### config.mk
export PLATFORM = asap7
export DESIGN_NAME = bus_port_fifo
export DESIGN_NICKNAME = d
export VERILOG_FILES = /design/src/rtl/bus_port_pkg.sv /design/src/rtl/sync_fifo_fwft.sv /design/src/rtl/bus_port_fifo.sv
export SDC_FILE = /design/constraint.sdc
export NUM_CORES = 1
export LEC_CHECK = 0
export BUFFER_PORTS_ARGS = -buffer_cell BUFx2_ASAP7_75t_R
export CORE_MARGIN = 0.5
export CORE_UTILIZATION = 45
export CORNER = TC
export CTS_BUF_LIST = BUFx2_ASAP7_75t_R
export CTS_CLUSTER_DIAMETER = 40
export DETAILED_ROUTE_END_ITERATION = 8
export PLACE_DENSITY = 0.66
export SYNTH_ARGS = -nofsm -noshare
export SYNTH_HDL_FRONTEND = slang
export SYNTH_SLANG_ARGS = --single-unit
### constraint.sdc
# times in ps, capacitances in fF
create_clock -name clk -period 305 [get_ports clk]
set_clock_uncertainty 5 [all_clocks]
set_input_delay 30.5 -clock clk [delete_from_list [all_inputs] [get_ports clk]]
set_output_delay 30.5 -clock clk [all_outputs]
set_load 0.5 [all_outputs]
### src/rtl/bus_port_pkg.sv
// Shared defaults and width helper for the per-device bus port FIFOs.
package bus_port_pkg;

    localparam int DEF_PCKG_SZ = 16;
    localparam int DEF_DEPTH   = 8;
    localparam int OVF_W       = 8;

    // Occupancy needs one extra code so that "full" (count == depth) fits.
    function automatic int cnt_w(input int depth);
        return $clog2(depth + 1);
    endfunction

endpackage

### src/rtl/sync_fifo_fwft.sv
// First-word fall-through synchronous FIFO with occupancy and saturating drop counter.
// Head is read combinationally from the array; a read and a write when full both succeed.
module sync_fifo_fwft
    import bus_port_pkg::*;
#(
    parameter int width = DEF_PCKG_SZ,
    parameter int depth = DEF_DEPTH
) (
    input  logic                        clk,
    input  logic                        reset,
    input  logic                        wr_en,
    input  logic [width-1:0]            din,
    input  logic                        rd_en,
    output logic [width-1:0]            dout,
    output logic                        full,
    output logic                        empty,
    output logic [cnt_w(depth)-1:0]     count,
    output logic [OVF_W-1:0]            ovf_cnt
);

    localparam int PW = $clog2(depth);
    localparam int CW = cnt_w(depth);

    logic [width-1:0] mem [depth];
    logic [PW-1:0]    wr_ptr;
    logic [PW-1:0]    rd_ptr;
    logic             do_rd;
    logic             do_wr;
    logic             drop;

    assign full  = (count == CW'(depth));
    assign empty = (count == '0);

    // A pop on a full FIFO frees the slot the same edge, so the write is accepted too.
    assign do_rd = rd_en && !empty;
    assign do_wr = wr_en && (!full || do_rd);
    assign drop  = wr_en && !do_wr;

    assign dout = mem[rd_ptr];

    always_ff @(posedge clk) begin
        if (do_wr) begin
            mem[wr_ptr] <= din;
        end
    end

    always_ff @(posedge clk or posedge reset) begin
        if (reset) begin
            wr_ptr  <= '0;
            rd_ptr  <= '0;
            count   <= '0;
            ovf_cnt <= '0;
        end else begin
            if (do_wr) begin
                wr_ptr <= wr_ptr + PW'(1);
            end
            if (do_rd) begin
                rd_ptr <= rd_ptr + PW'(1);
            end
            case ({do_wr, do_rd})
                2'b10:   count <= count + CW'(1);
                2'b01:   count <= count - CW'(1);
                default: count <= count;
            endcase
            if (drop && (ovf_cnt != {OVF_W{1'b1}})) begin
                ovf_cnt <= ovf_cnt + OVF_W'(1);
            end
        end
    end

endmodule

### src/rtl/bus_port_fifo.sv
// Device-side port to one bus arbiter port: TX FIFO feeds pndng/D_pop, RX FIFO absorbs push/D_push.
// Heads read as zero whenever the corresponding FIFO is empty.
module bus_port_fifo
    import bus_port_pkg::*;
#(
    parameter int pckg_sz = DEF_PCKG_SZ,
    parameter int depth   = DEF_DEPTH
) (
    input  logic                        clk,
    input  logic                        reset,
    input  logic                        dev_wr_en,
    input  logic [pckg_sz-1:0]          dev_wr_data,
    output logic                        dev_wr_full,
    input  logic                        dev_rd_en,
    output logic [pckg_sz-1:0]          dev_rd_data,
    output logic                        dev_rd_empty,
    output logic                        pndng,
    output logic [pckg_sz-1:0]          D_pop,
    input  logic                        pop,
    input  logic                        push,
    input  logic [pckg_sz-1:0]          D_push,
    output logic [cnt_w(depth)-1:0]     tx_count,
    output logic [cnt_w(depth)-1:0]     rx_count,
    output logic [OVF_W-1:0]            tx_ovf_cnt,
    output logic [OVF_W-1:0]            rx_ovf_cnt
);

    logic [pckg_sz-1:0] tx_dout;
    logic [pckg_sz-1:0] rx_dout;
    logic               tx_empty;
    logic               rx_full;

    sync_fifo_fwft #(.width(pckg_sz), .depth(depth)) u_tx (
        .clk     (clk),
        .reset   (reset),
        .wr_en   (dev_wr_en),
        .din     (dev_wr_data),
        .rd_en   (pop),
        .dout    (tx_dout),
        .full    (dev_wr_full),
        .empty   (tx_empty),
        .count   (tx_count),
        .ovf_cnt (tx_ovf_cnt)
    );

    sync_fifo_fwft #(.width(pckg_sz), .depth(depth)) u_rx (
        .clk     (clk),
        .reset   (reset),
        .wr_en   (push),
        .din     (D_push),
        .rd_en   (dev_rd_en),
        .dout    (rx_dout),
        .full    (rx_full),
        .empty   (dev_rd_empty),
        .count   (rx_count),
        .ovf_cnt (rx_ovf_cnt)
    );

    // Stale array contents must never leak onto the bus or to the device.
    assign pndng       = !tx_empty;
    assign D_pop       = tx_empty ? '0 : tx_dout;
    assign dev_rd_data = dev_rd_empty ? '0 : rx_dout;

endmodule

Word-level counts from Yosys, hierarchy flattened

Memories as Yosys holds them, arrays and structs flattened.
Index checks and enable logic that the tools add are counted.

ROM bits: 0
Input port bits: 38
Logic and storage cells: 56
Memories kept: 2
Register bits: 36
Output and inout bits: 59
Latch bits: 0
Bits in writable memories: 256

Reductions and logical operators: 20
$mul: 0
Divide/modulo/power cells: 0
Mux-type cells: 8
Equal/unequal tests: 8
$add $sub $neg: 10
Order comparisons: 0
Shifts and indexed selects: 0
Bitwise logic cells: 0

Memories:

| memory   | depth | width | rd ports | clocked after memory_dff | wr ports | RTL line             | RTL |
|---|---|---|---|---|---|---|---|
| u_rx.mem | 8     | 16    | 1        | 0                        | 1        | sync_fifo_fwft.sv:24 | `logic [width-1:0] mem [depth];` |
| u_tx.mem | 8     | 16    | 1        | 0                        | 1        | sync_fifo_fwft.sv:24 |  |

Operator list:

| operator                                                           | number |
|---|---|
| 16-bit two-way mux                                                 | 2 |
| 8-bit by 1-bit adder with 8-bit output, second input constant      | 2 |
| 8-bit inequality test, second input constant                       | 2 |
| 4-bit one-hot mux with 2 select lines                              | 2 |
| 3-bit by 1-bit adder with 3-bit output, second input constant      | 4 |
| 4-bit by 1-bit adder with 4-bit output, second input constant      | 2 |
| 4-bit == test, second input constant                               | 2 |
| 1-bit logical AND                                                  | 8 |
| 4-bit logical NOT                                                  | 2 |
| 4-bit by 1-bit subtractor with 4-bit output, second input constant | 2 |
| 1-bit logical NOT                                                  | 6 |
| 2-bit by 1-bit == test with 1-bit output, second input constant    | 2 |
| 2-bit == test, second input constant                               | 2 |
| 1-bit two-way mux                                                  | 4 |
| 2-bit nonzero test                                                 | 2 |
| 1-bit logical OR                                                   | 2 |

Logic depth before layout (Yosys ltp)

Gate-level depths: netlist of run 1.

Word-level depth: 8
Depth in mapped cells: 9
Gate-level depth less buffers: 8

Hierarchy

Synthesis of run 1 repeated with hierarchy kept, for this count alone.

Cells, all modules: 1742
Area, all modules: 216.323 sq um

Modules (own cells, without submodules):

| module         | area an instance (sq um) | seq. area each (sq um) | cells each | times used |
|---|---|---|---|---|
| sync_fifo_fwft | 105.865                  | 44.148                 | 853        | 2 |
| bus_port_fifo  | 4.593                    | 0.000                  | 36         | 1 |

Worst setup path before layout of run 1

Ideal clock, no wire load.

Kind: reg2reg
Start point: register u_tx.count[0]
End point: register u_tx.count[2]
Setup time: 18.9 ps
Cell stages (with the launch flop): 9
Slack: -33.9 ps
Data arrival time: 315.1 ps
Data required time: 281.1 ps
Path buffers: 0
Period minus slack after synthesis: 338.9 ps
Cells stage by stage: DFFASRHQNx1 AND4x1 OR2x2 NOR2x1 FAx1 INVx1 OR4x1 OA31x2 XNOR2x2

Word-level cells in the longest chain between the ends: 7
Elaborated cells on any way between the ends: 13
Those cells by class: add/sub: 2; eq/ne: 3; mux: 1; reduce/logical: 7

Ends and longest elaborated chain:

| what                                                                        | RTL line             | RTL |
|---|---|---|
| from (decl)                                                                 | sync_fifo_fwft.sv:17 | `output logic [cnt_w(depth)-1:0] count,` |
| from (signal assigned)                                                      | sync_fifo_fwft.sv:61 | `2'b10: count <= count + CW'(1);` |
| from (signal assigned)                                                      | sync_fifo_fwft.sv:62 | `2'b01: count <= count - CW'(1);` |
| from (signal assigned)                                                      | sync_fifo_fwft.sv:63 | `default: count <= count;` |
| 4-bit logical NOT                                                           | sync_fifo_fwft.sv:32 | `assign empty = (count == '0);` |
| 1-bit logical NOT                                                           | sync_fifo_fwft.sv:35 | `assign do_rd = rd_en && !empty;` |
| 1-bit logical AND                                                           | sync_fifo_fwft.sv:35 |  |
| 1-bit logical OR                                                            | sync_fifo_fwft.sv:36 | `assign do_wr = wr_en && (!full \|\| do_rd);` |
| 1-bit logical AND                                                           | sync_fifo_fwft.sv:36 |  |
| 2-bit by 1-bit == test with 1-bit output or 2-bit == test (tied branches)   | sync_fifo_fwft.sv:60 | `case ({do_wr, do_rd})` |
| 4-bit one-hot mux with 2 select lines or 2-bit nonzero test (tied branches) | n/a                  |  |

Several ways; a longest one is shown, not always the timed one.
A chain may end at the register's enable or synchronous reset.

Final worst setup path of run 1

Start point: register u_rx.rd_ptr[1]
End point: output port dev_rd_data[2]

Word-level cells in the longest chain between the ends: 2

Ends and longest elaborated chain:

| what                   | RTL line             | RTL |
|---|---|---|
| from (decl)            | sync_fifo_fwft.sv:26 | `logic [PW-1:0] rd_ptr;` |
| from (signal assigned) | sync_fifo_fwft.sv:58 | `rd_ptr <= rd_ptr + PW'(1);` |
| memory 8 x 16 bit      | n/a                  |  |
| 16-bit two-way mux     | bus_port_fifo.sv:62  | `assign dev_rd_data = dev_rd_empty ? '0 : rx_dout;` |
| to (decl)              | bus_port_fifo.sv:15  | `output logic [pckg_sz-1:0] dev_rd_data,` |

No other way between the ends.

==> results.toml, run 1 <==
[outcome]
status = "finished, violations left"
violations = "negative setup slack"

[sta]
tightest_slew_ps = 182
max_freq_mhz = 2480
setup_viol = 35
slew_violations = 0
period_share_pct = 132
max_slew_margin_pct = 43.0
hold_viol_final = 0
worst_slack_ps = -97.9
grt_setup_unrepaired = "true"
final.min_clock_period_ps = 403

[min_path]
hold_path_class = "input pin to flop"
hp-start = "dev_wr_data[0]"
min_path_cells = 6
hold_path_end = "u_tx.mem[1][0]$_DFFE_PP_"

[synthesis]
yosys.area.top_type = "DFFHQNx1"
synth_warnings = 1
yosys_most_used_dff = "DFFHQNx1"
yosysSeqAreaShare_pct = 42.2
yosysUniqueCellTypes = 43
synth_top_area_share_pct = 35.7
synthCells = 1713
synth.cell_area_um2 = 209
ys_ff_latch = 292
async_flop_share_pct = 12.3
synth.area.top_cells = "DFFHQNx1 36%, AO21x1 12%, AND3x1 9.7%"
yosysMostFrequentCell = "AO21x1"
yosys-top-cells-count = "289 x AO21x1, 279 x INVx1, 256 x DFFHQNx1"
syn_area_per_cell_um2 = 0.122

[clocking]
numCtsBuffers = 53
clk_pin_slew_ps = 25
clock-sinks = 292
htreeDepth = 2
clk_latency_ps = 114
cts-root-buf = "BUFx2"
cts_tree = "done"
cts_buffer_depth = 3

[placed_design]
dpl.cell_count = 1960
hpwl_um = 2920
gp_congestion = 0.546
port_buffers = 96
placed_cell_area_um2 = 220

[floorplanning]
fp.dieW_um = 22.6
rows = 79
dieArea_um2 = 509
io_pins = 97
core-area_um2 = 458
start_util_pct = 45.6
fp.dieH_um = 22.6

[global_route]
first_global_vias = 14856
grt_pass1_wl_um = 7610
grt_max_degree = 38
overflow = 0
grt.total_usage_pct = 11.5

[setup_path]
startpoint_type = "flop"
end_kind = "output pin"
crit_chain = "BUFx6f, BUFx4f, OA211x2, AO21x1, OA21x2, BUFx2"
reg2reg_to = "u_tx.count[2]$_DFFE_PP0P_"
cp.arrival_ps = 367
cp.required_ps = 270
slowest_delay_ps = 62
r2r_slack_ps = -10
r2r_cells = 9
reg2reg_from = "u_tx.count[0]$_DFFE_PP0P_"
crit_path_max_fanout = 27
crit_type = "flop to output pin"
cp_slowest_cell = "DFFASRHQNx1"

[finish]
drive_above_1_share_pct = 36.9
nets = 2141
syn_to_final_growth_pct = 20.9
diodes = 0
fin_util_pct = 55.2
finalInstanceArea_um2 = 253
instances_no_fill = 2299

[routing]
remaining_drc_errors = 0
dr.pass1.iters = 4
viasPerCell = 7.29
ant_nets = 0
route.vias.total = 16761
wl_m4_um = 538
first_iter_violations = 271
wl_per_cell_um = 2.24
m2Wirelength_um = 1980
m3_length_um = 2530
wirelength_um = 5160
top_layer = "M5"

[pwr]
power_mw = 6.51
leakage_nw = 229
irDropWorstVdd_v = 0.00990
powerDensity_nw_per_um2 = 25700

[job]
cap_violations = 0
state kept, by name (all words and copies together) (netlist names):
register      cells
u_rx.mem        128
u_tx.mem        128
u_rx.ovf_cnt      8
u_tx.ovf_cnt      8
u_rx.count        4
u_tx.count        4
u_rx.rd_ptr       3
u_rx.wr_ptr       3
u_tx.rd_ptr       3
u_tx.wr_ptr       3
per-layer routing:
metal  global-route usage [%]  up-vias
M3                       23.4     1056
M5                       2.05        0
M4                       2.15      119
M2                       28.5     9122
M7                          0        -
M1                          -     6464
M6                          0        0
critical path, delay by kind of cell, from the launching register on:
| kind | cells | cell delay (ps) |
|---|---|---|
| AOI/OAI and AO/OA | 3 | 100 |
| buffers and inverters | 3 | 76 |
| DFF | 1 | 62 |
how the worst max path moves through the flow:
| stage | start | endpoint | slack, ps | cells after the start |
|---|---|---|---|---|
| floorplan | u_tx.count[0]$_DFFE_PP0P_ | u_tx.count[2]$_DFFE_PP0P_ | -20 | 8 |
| global placement | u_tx.count[3]$_DFFE_PP0P_ | u_tx.count[2]$_DFFE_PP0P_ | 11 | 8 |
| detailed placement | u_tx.count[0]$_DFFE_PP0P_ | u_tx.count[2]$_DFFE_PP0P_ | 9 | 8 |
| CTS | u_tx.rd_ptr[1]$_DFFE_PP0P_ | D_pop[5] | -96 | 8 |
| global route | u_rx.rd_ptr[1]$_DFFE_PP0P_ | dev_rd_data[4] | -113 | 7 |
| finish | u_rx.rd_ptr[1]$_DFFE_PP0P_ | dev_rd_data[2] | -98 | 6 |
report_power, final:
part           switching, mW  total, mW  internal [mW]
combinational           1.53       3.41           1.88
sequential             0.295       2.37           2.08
clock                  0.433      0.722          0.289
total                   2.26       6.51           4.25
cell type report:
| cell class | instances | area (um^2) |
|---|---|---|
| Timing Repair Buffer | 397 | 37.8 |
| Clock inverter | 8 | 0.569 |
| Inverter | 282 | 12.6 |
| Fill cell | 2402 | 205 |
| Tap cell | 158 | 4.61 |
| Sequential cell | 292 | 88.3 |
| Clock buffer | 87 | 6.34 |
| Multi-Input combinational cell | 1039 | 101 |
| Tie cell | 36 | 1.57 |
cells in the final DEF, fill, tap and decap left out, types with 2 or more instances in the layout:
| master | n |
|---|---|
| AND2x2 | 7 |
| AND2x4 | 3 |
| AND3x1 | 231 |
| AND4x1 | 8 |
| AND4x2 | 10 |
| AND5x1 | 3 |
| AO21x1 | 289 |
| AO21x2 | 3 |
| AOI21x1 | 3 |
| BUFx12f | 23 |
| BUFx2 | 316 |
| BUFx3 | 96 |
| BUFx4 | 6 |
| BUFx4f | 11 |
| BUFx6f | 31 |
| DFFASRHQNx1 | 36 |
| DFFHQNx1 | 256 |
| FAx1 | 2 |
| INVx1 | 275 |
| INVx2 | 7 |
| INVx3 | 3 |
| INVx4 | 3 |
| NAND2x1 | 138 |
| NAND2x2 | 37 |
| NOR2x1 | 13 |
| OA211x2 | 73 |
| OA21x2 | 131 |
| OAI21x1 | 9 |
| OR2x6 | 3 |
| OR3x1 | 29 |
| OR4x1 | 12 |
| OR5x1 | 4 |
| TIEHIx1 | 36 |
| XNOR2x1 | 2 |
| XNOR2x2 | 17 |
| XOR2x2 | 2 |
repair_timing:
item | 4_1_cts | 5_1_grt
hold buffers | 140 | 19
gates cloned | 16 | 21
setup endpoints to repair | 38 | 125
pin swaps | 54 | 31
setup buffers | 25 | 24
hold endpoints to repair | 311 | 96
resized for setup | 117 | 39
metrics by stage:
stage                     setup TNS (ps)  worst slack [ps]  hold slack [ps]
after floorplan                    -28.6             -20.5             36.3
after global placement                 0              11.2             57.0
after detailed placement               0              9.29             58.9
after CTS                          -2994             -95.5            0.234
after global routing               -3543              -113             1.77
final                              -2867             -97.9             12.5
logic make-up after synthesis:
group / Yosys count / share of synthesized area [%]
adders and majority gates: 2 / 0.195
xor gates and xnor gates: 21 / 1.62
buffers and inverters: 391 / 10.7
AOI/OAI and AO/OA: 512 / 23.7
and+or+nand+nor: 494 / 21.6
other: 1 / 0.0209
DFF: 292 / 42.2
(Power assumes the default switching activity.)
==> run 2: changes to the inputs <==
--- a/config.mk
+++ b/config.mk
@@ -5,6 +5,7 @@
 export SDC_FILE = /design/constraint.sdc
 export NUM_CORES = 1
 export LEC_CHECK = 0
+export ABC_AREA = 1
 export BUFFER_PORTS_ARGS = -buffer_cell BUFx2_ASAP7_75t_R
 export CORE_MARGIN = 0.5
 export CORE_UTILIZATION = 45
==> constraint.sdc (replaced) <==
# times in ps, capacitances in fF
create_clock -name clk -period 305 [get_ports clk]
set_clock_uncertainty 5 [all_clocks]
set_input_delay 15.25 -clock clk [delete_from_list [all_inputs] [get_ports clk]]
set_output_delay 15.25 -clock clk [all_outputs]
set_load 0.5 [all_outputs]
==> run 2 against run 1 <==
Effect of this change: register-to-register slack better by 8 ps; critical path type unchanged; the run still ends with negative setup slack unresolved; routed wire length is 8.1% higher; design area is 4.8% higher; critical endpoint is now dev_rd_data[12].
==> results.toml, run 2 <==
[outcome]
status = "finished, violations left"
violations = "negative setup slack"

[synthesis]
synth_top_area_share_pct = 33.8
yosysSeqAreaShare_pct = 40.0
synth.area.top_cells = "DFFHQNx1 34%, OAI21x1 22%, AO21x1 11%"
ys_ff_latch = 292
yosysMostFrequentCell = "OAI21x1"
yosys-top-cells-count = "412 x OAI21x1, 274 x AO21x1, 256 x DFFHQNx1"
yosys.area.top_type = "DFFHQNx1"
async_flop_share_pct = 12.3
yosysUniqueCellTypes = 28
synthCells = 1717
yosys_most_used_dff = "DFFHQNx1"
synth.cell_area_um2 = 221
syn_area_per_cell_um2 = 0.129
synth_warnings = 1

[placed_design]
dpl.cell_count = 1948
pre_cts_ws_ps = 7.95
gp_congestion = 0.524
port_buffers = 96
hpwl_um = 3130
placed_cell_area_um2 = 232

[finish]
instances_no_fill = 2294
nets = 2135
final_common_cell = "OAI21x1"
diodes = 0
syn_to_final_growth_pct = 20.1
drive_above_1_share_pct = 27.7
final_cell_mix = "412 x OAI21x1, 332 x BUFx2, 274 x AO21x1"
top_regs = "u_rx.mem (128), u_tx.mem (128)"
finalInstanceArea_um2 = 265

[routing]
route.vias.total = 17270
wirelength_um = 5580
remaining_drc_errors = 0
top_layer = "M5"
wl_per_cell_um = 2.43
m2Wirelength_um = 1980
viasPerCell = 7.53
ant_nets = 0
wl_m4_um = 568
dr.pass1.iters = 4
first_iter_violations = 294
m3_length_um = 2910

[floorplanning]
fp.dieH_um = 23.2
start_util_pct = 45.7
fp.dieW_um = 23.2
core-area_um2 = 483
rows = 81
io_pins = 97
dieArea_um2 = 536

[sta]
final.min_clock_period_ps = 384
whs_ps = 12.2
max_freq_mhz = 2600
max_slew_margin_pct = 47.1
slew_violations = 0
setup_viol = 38
hold_viol_final = 0
worst_slack_ps = -79.5
grt_setup_unrepaired = "true"
tightest_slew_ps = 169
period_share_pct = 126

[pwr]
powerDensity_nw_per_um2 = 27400
leakage_nw = 219
irDropWorstVdd_v = 0.0139

[setup_path]
reg2reg_from = "u_tx.count[3]$_DFFE_PP0P_"
startpoint_type = "flop"
end_kind = "output pin"
cp.arrival_ps = 364
cp.required_ps = 285
startpoint = "u_rx.rd_ptr[1]$_DFFE_PP0P_"
crit_path_max_fanout = 7
crit_type = "flop to output pin"

[clocking]
clk_pin_slew_ps = 25
cts-root-buf = "BUFx2"
clk_latency_ps = 112
clock-sinks = 292
htreeDepth = 2
cts_tree = "done"
numCtsBuffers = 52
cts_buffer_depth = 3

[min_path]
hold_path_class = "input pin to flop"
hp-start = "D_push[3]"

[job]
cap_violations = 0

[global_route]
grt.total_usage_pct = 12.4
first_global_vias = 15859
overflow = 0
grt_pass1_wl_um = 8430
grt_max_degree = 65
==> run 2: cell types whose count changed after synthesis, sizes merged, moves of 26 or more <==
cell   before  now
OR4        12  128
INV       282  199
OA211      72    0
XOR2        2   28
OAI21       9  412
NOR2       14   54
OA21      131    0
BUF       109  148
AND3      232   42
NAND2     167   96
==> run 2: power breakdown <==
part           internal, mW  switching (mW)
Combinational          1.92            2.17
Clock                 0.280           0.422
Sequential             2.10           0.368
Total                  4.30            2.96
==> run 2: final cells by class <==
type	count	area, um^2
tap	162	4.72
multi-input combinational	1077	112
clock buffer	86	6.27
timing repair buffer	437	42.7
fill	2511	218
clock inverter	5	0.306
inverter	199	9.03
sequential	292	88.3
tie	36	1.57
==> run 2: routing by layer <==
layer,GRT usage [%],vias up
M6,0,0
M5,2.11,0
M1,-,6574
M2,28.1,9486
M7,0,-
M3,27.1,1071
M4,2.61,139
==> run 2: final timing paths <==
check	endpoint	slack [ps]	cells after the start
max in group asynchronous	u_rx.wr_ptr[0]$_DFFE_PP0P_	237	7
max reg2reg	u_tx.mem[7][9]$_DFFE_PP_	-3	10
min in group asynchronous	u_rx.wr_ptr[1]$_DFFE_PP0P_	14	7
min reg2reg	u_rx.mem[7][3]$_DFFE_PP_	45	1
max	dev_rd_data[12]	-79	8
min	u_rx.mem[4][3]$_DFFE_PP_	12	8
==> run 2: per-stage QoR <==
stage	power (mW)	utilization [%]	setup TNS [ps]
final	7.26	54.9	-2302
after global routing	7.53	54.9	-3348
after CTS	7.09	53.6	-2389
after detailed placement	6.04	48.1	0
after global placement	6.00	48.1	0
after floorplan	5.40	-	-21.8
==> run 2: worst max-delay path: stages, from the launching register on <==
cell	delay, ps
DFFASRHQNx1	78
INVx2	24
BUFx6f	27
AO21x1	23
AO21x1	24
NAND2x1	17
OAI21x1	13
NOR2x1	22
BUFx3	22
==> run 2: cell families after synthesis <==
family | synth area share, %
AO/OA/AOI/OAI | 32.9
XOR/XNOR | 2.18
adder cells (fa/ha/maj) | 0.185
buffers and inverters | 9.26
flip-flops | 40.0
other | 0.0198
AND/OR/NAND/NOR | 15.5
==> run 2: repair_timing <==
item,CTS,global route
pin swaps,18,37
endpoints found under the setup margin,52,180
setup buffers,13,29
cloned,18,10
resized for setup,107,61
endpoints found under the hold margin,326,7
hold buffers,180,5
==> run 3: changes to the inputs <==
--- a/config.mk
+++ b/config.mk
@@ -6,14 +6,14 @@
 export NUM_CORES = 1
 export LEC_CHECK = 0
 export ABC_AREA = 1
-export BUFFER_PORTS_ARGS = -buffer_cell BUFx2_ASAP7_75t_R
 export CORE_MARGIN = 0.5
-export CORE_UTILIZATION = 45
+export CORE_UTILIZATION = 40
 export CORNER = TC
 export CTS_BUF_LIST = BUFx2_ASAP7_75t_R
 export CTS_CLUSTER_DIAMETER = 40
 export DETAILED_ROUTE_END_ITERATION = 8
-export PLACE_DENSITY = 0.66
+export DONT_BUFFER_PORTS = 1
+export RECOVER_POWER = 50
 export SYNTH_ARGS = -nofsm -noshare
 export SYNTH_HDL_FRONTEND = slang
 export SYNTH_SLANG_ARGS = --single-unit
==> run 3 against run 2 <==
Effect of this change: the flow still finishes with violations (negative setup slack); via count decreased by 1.5%; sequential cell count unchanged; critical path depth unchanged; sequential power about the same; hold slack improved by 2.3 ps; critical path type unchanged; critical endpoint is now dev_rd_data[9]; largest power group unchanged; highest routed layer unchanged.
==> results.toml, run 3 (same netlist as run 2, synthesis figures left out) <==
[routing]
remaining_drc_errors = 0
wl_m4_um = 557
wirelength_um = 5560
ant_nets = 0
first_iter_violations = 200
dr.pass1.iters = 4
top_layer = "M5"
route.vias.total = 17015
m2Wirelength_um = 2020
wl_per_cell_um = 2.47
m3_length_um = 2860
viasPerCell = 7.56

[clocking]
cts_tree = "done"
numCtsBuffers = 54
clock-sinks = 292
cts_buffer_depth = 3
cts-root-buf = "BUFx2"
htreeDepth = 2
clk_pin_slew_ps = 28
clk_latency_ps = 113

[setup_path]
reg2reg_from = "u_tx.count[1]$_DFFE_PP0P_"
cp.arrival_ps = 337
path_depth = 8
reg2reg_to = "u_tx.count[2]$_DFFE_PP0P_"
crit_chain = "BUFx6f, INVx8, BUFx6f, AO21x1, AO21x1, NAND2x1, OAI21x1, NOR2x1"
startpoint_type = "flop"
end_kind = "output pin"
startpoint = "u_rx.rd_ptr[0]$_DFFE_PP0P_"
critPathTopFamily = "buffers and inverters"
r2r_slack_ps = -4
cp.required_ps = 285
cp_slowest_cell = "DFFASRHQNx1"
crit_path_max_fanout = 13
crit_type = "flop to output pin"
critPathBufInv = 3
slowest_delay_ps = 62
r2r_cells = 11

[finish]
n_fill_cell = 2761
nets = 2080
ff_latch_area_um2 = 88.3
diodes = 0
top_regs = "u_rx.mem (128), u_tx.mem (128)"
final_cell_mix = "413 x OAI21x1, 337 x BUFx2, 274 x AO21x1"
multiInputGateArea_um2 = 112
final_common_cell = "OAI21x1"
drive_above_1_share_pct = 25.5
syn_to_final_growth_pct = 17.0
fin_util_pct = 47.5

[sta]
max_freq_mhz = 2800
hold_viol_final = 0
setup_viol = 37
grt_setup_unrepaired = "true"
slew_violations = 0
max_slew_margin_pct = 47.0
tightest_slew_ps = 169
period_share_pct = 117
final.min_clock_period_ps = 357
worst_slack_ps = -52.2
tns_ps = -1511

[floorplanning]
io_pins = 97
fp.dieW_um = 24.5
start_util_pct = 40.6
fp.dieH_um = 24.5
dieArea_um2 = 600
core-area_um2 = 544
rows = 86

[placed_design]
gp_congestion = 0.549
hpwl_um = 3090
port_buffers = 0

[min_path]
hold_path_end = "u_rx.mem[1][9]$_DFFE_PP_"
hold_path_class = "input pin to flop"
min_path_cells = 8
hp-start = "D_push[9]"

[outcome]
violations = "negative setup slack"
status = "finished, violations left"

[pwr]
irDropWorstVdd_v = 0.00755
power_mw = 6.85
powerDensity_nw_per_um2 = 26500
leakage_nw = 206

[job]
cap_violations = 0

[global_route]
grt_max_degree = 65
grt_pass1_wl_um = 8220
first_global_vias = 15217
grt.total_usage_pct = 10.9
overflow = 0
[run 3: changes by cell type in the layout (fill, tap and decap cells not counted), moves of 4 or more]
| cell | before | now |
|---|---|---|
| BUFx2 | 332 | 337 |
| BUFx4 | 1 | 5 |
| BUFx3 | 100 | 50 |
| BUFx6f | 55 | 37 |
| BUFx10 | 4 | 0 |
| INVx2 | 11 | 19 |
[run 3: worst max path at each step]
stage                                           end  slack (ps)
after floorplan           u_tx.count[2]$_DFFE_PP0P_         -22
after global placement     u_tx.mem[2][7]$_DFFE_PP_           4
after detailed placement   u_tx.mem[2][8]$_DFFE_PP_           1
after CTS                            dev_rd_data[2]         -57
after global routing                 dev_rd_data[9]         -78
final                                dev_rd_data[9]         -52
[run 3: what timing repair did]
| action | CTS | global route |
|---|---|---|
| setup buffers | 15 | 10 |
| gates cloned | 11 | 13 |
| endpoints found under the hold margin | 328 | 94 |
| pin swaps | 15 | 31 |
| setup endpoints to repair | 76 | 101 |
| gates resized for setup | 70 | 41 |
| hold buffers | 227 | 21 |
[run 3: worst reg2reg max path: stages, from the launching register on]
cell         delay [ps]
DFFASRHQNx1          72
NAND2x2              15
INVx2                15
NAND2x2              18
BUFx3                25
NAND2x2              11
NOR2x1               16
FAx1                 48
OAI21x1              28
INVx1                17
OAI21x1              12
NAND2x1              12
[run 3: area by class of cell]
class / count / share of cell area, %
inverters: 199 / 3.49
flip-flops and latches: 292 / 34.2
well taps: 172 / 1.94
multi-input cells: 1078 / 43.4
tie cells: 36 / 0.610
clock inverters: 14 / 0.322
repair buffers: 378 / 13.7
repair inverters: 1 / 0.0339
clock buffers: 82 / 2.31
[run 3: metal layers]
metal  vias up  global-route usage (%)
M1        6469                       -
M2        9401                    24.5
M3        1007                    23.3
M4         138                    2.91
M5           0                    1.98
M6           0                       0
M7           -                       0
[run 3: report_power, final]
part / switching [mW] / leakage, nW / internal, mW
registers: 0.358 / 64.7 / 2.10
logic: 2.08 / 135 / 1.60
clock network: 0.440 / 6.34 / 0.275
[run 3: through the flow]
stage	worst slack [ps]	instance area [um^2]	cells	hold slack, ps
after floorplan	-21.8	222	1752	40.8
after global placement	3.72	225	1859	35.3
after detailed placement	1.23	225	1859	35.1
after CTS	-57.2	253	2208	0.500
final	-52.2	258	2252	14.5
after global routing	-77.8	258	2252	1.26
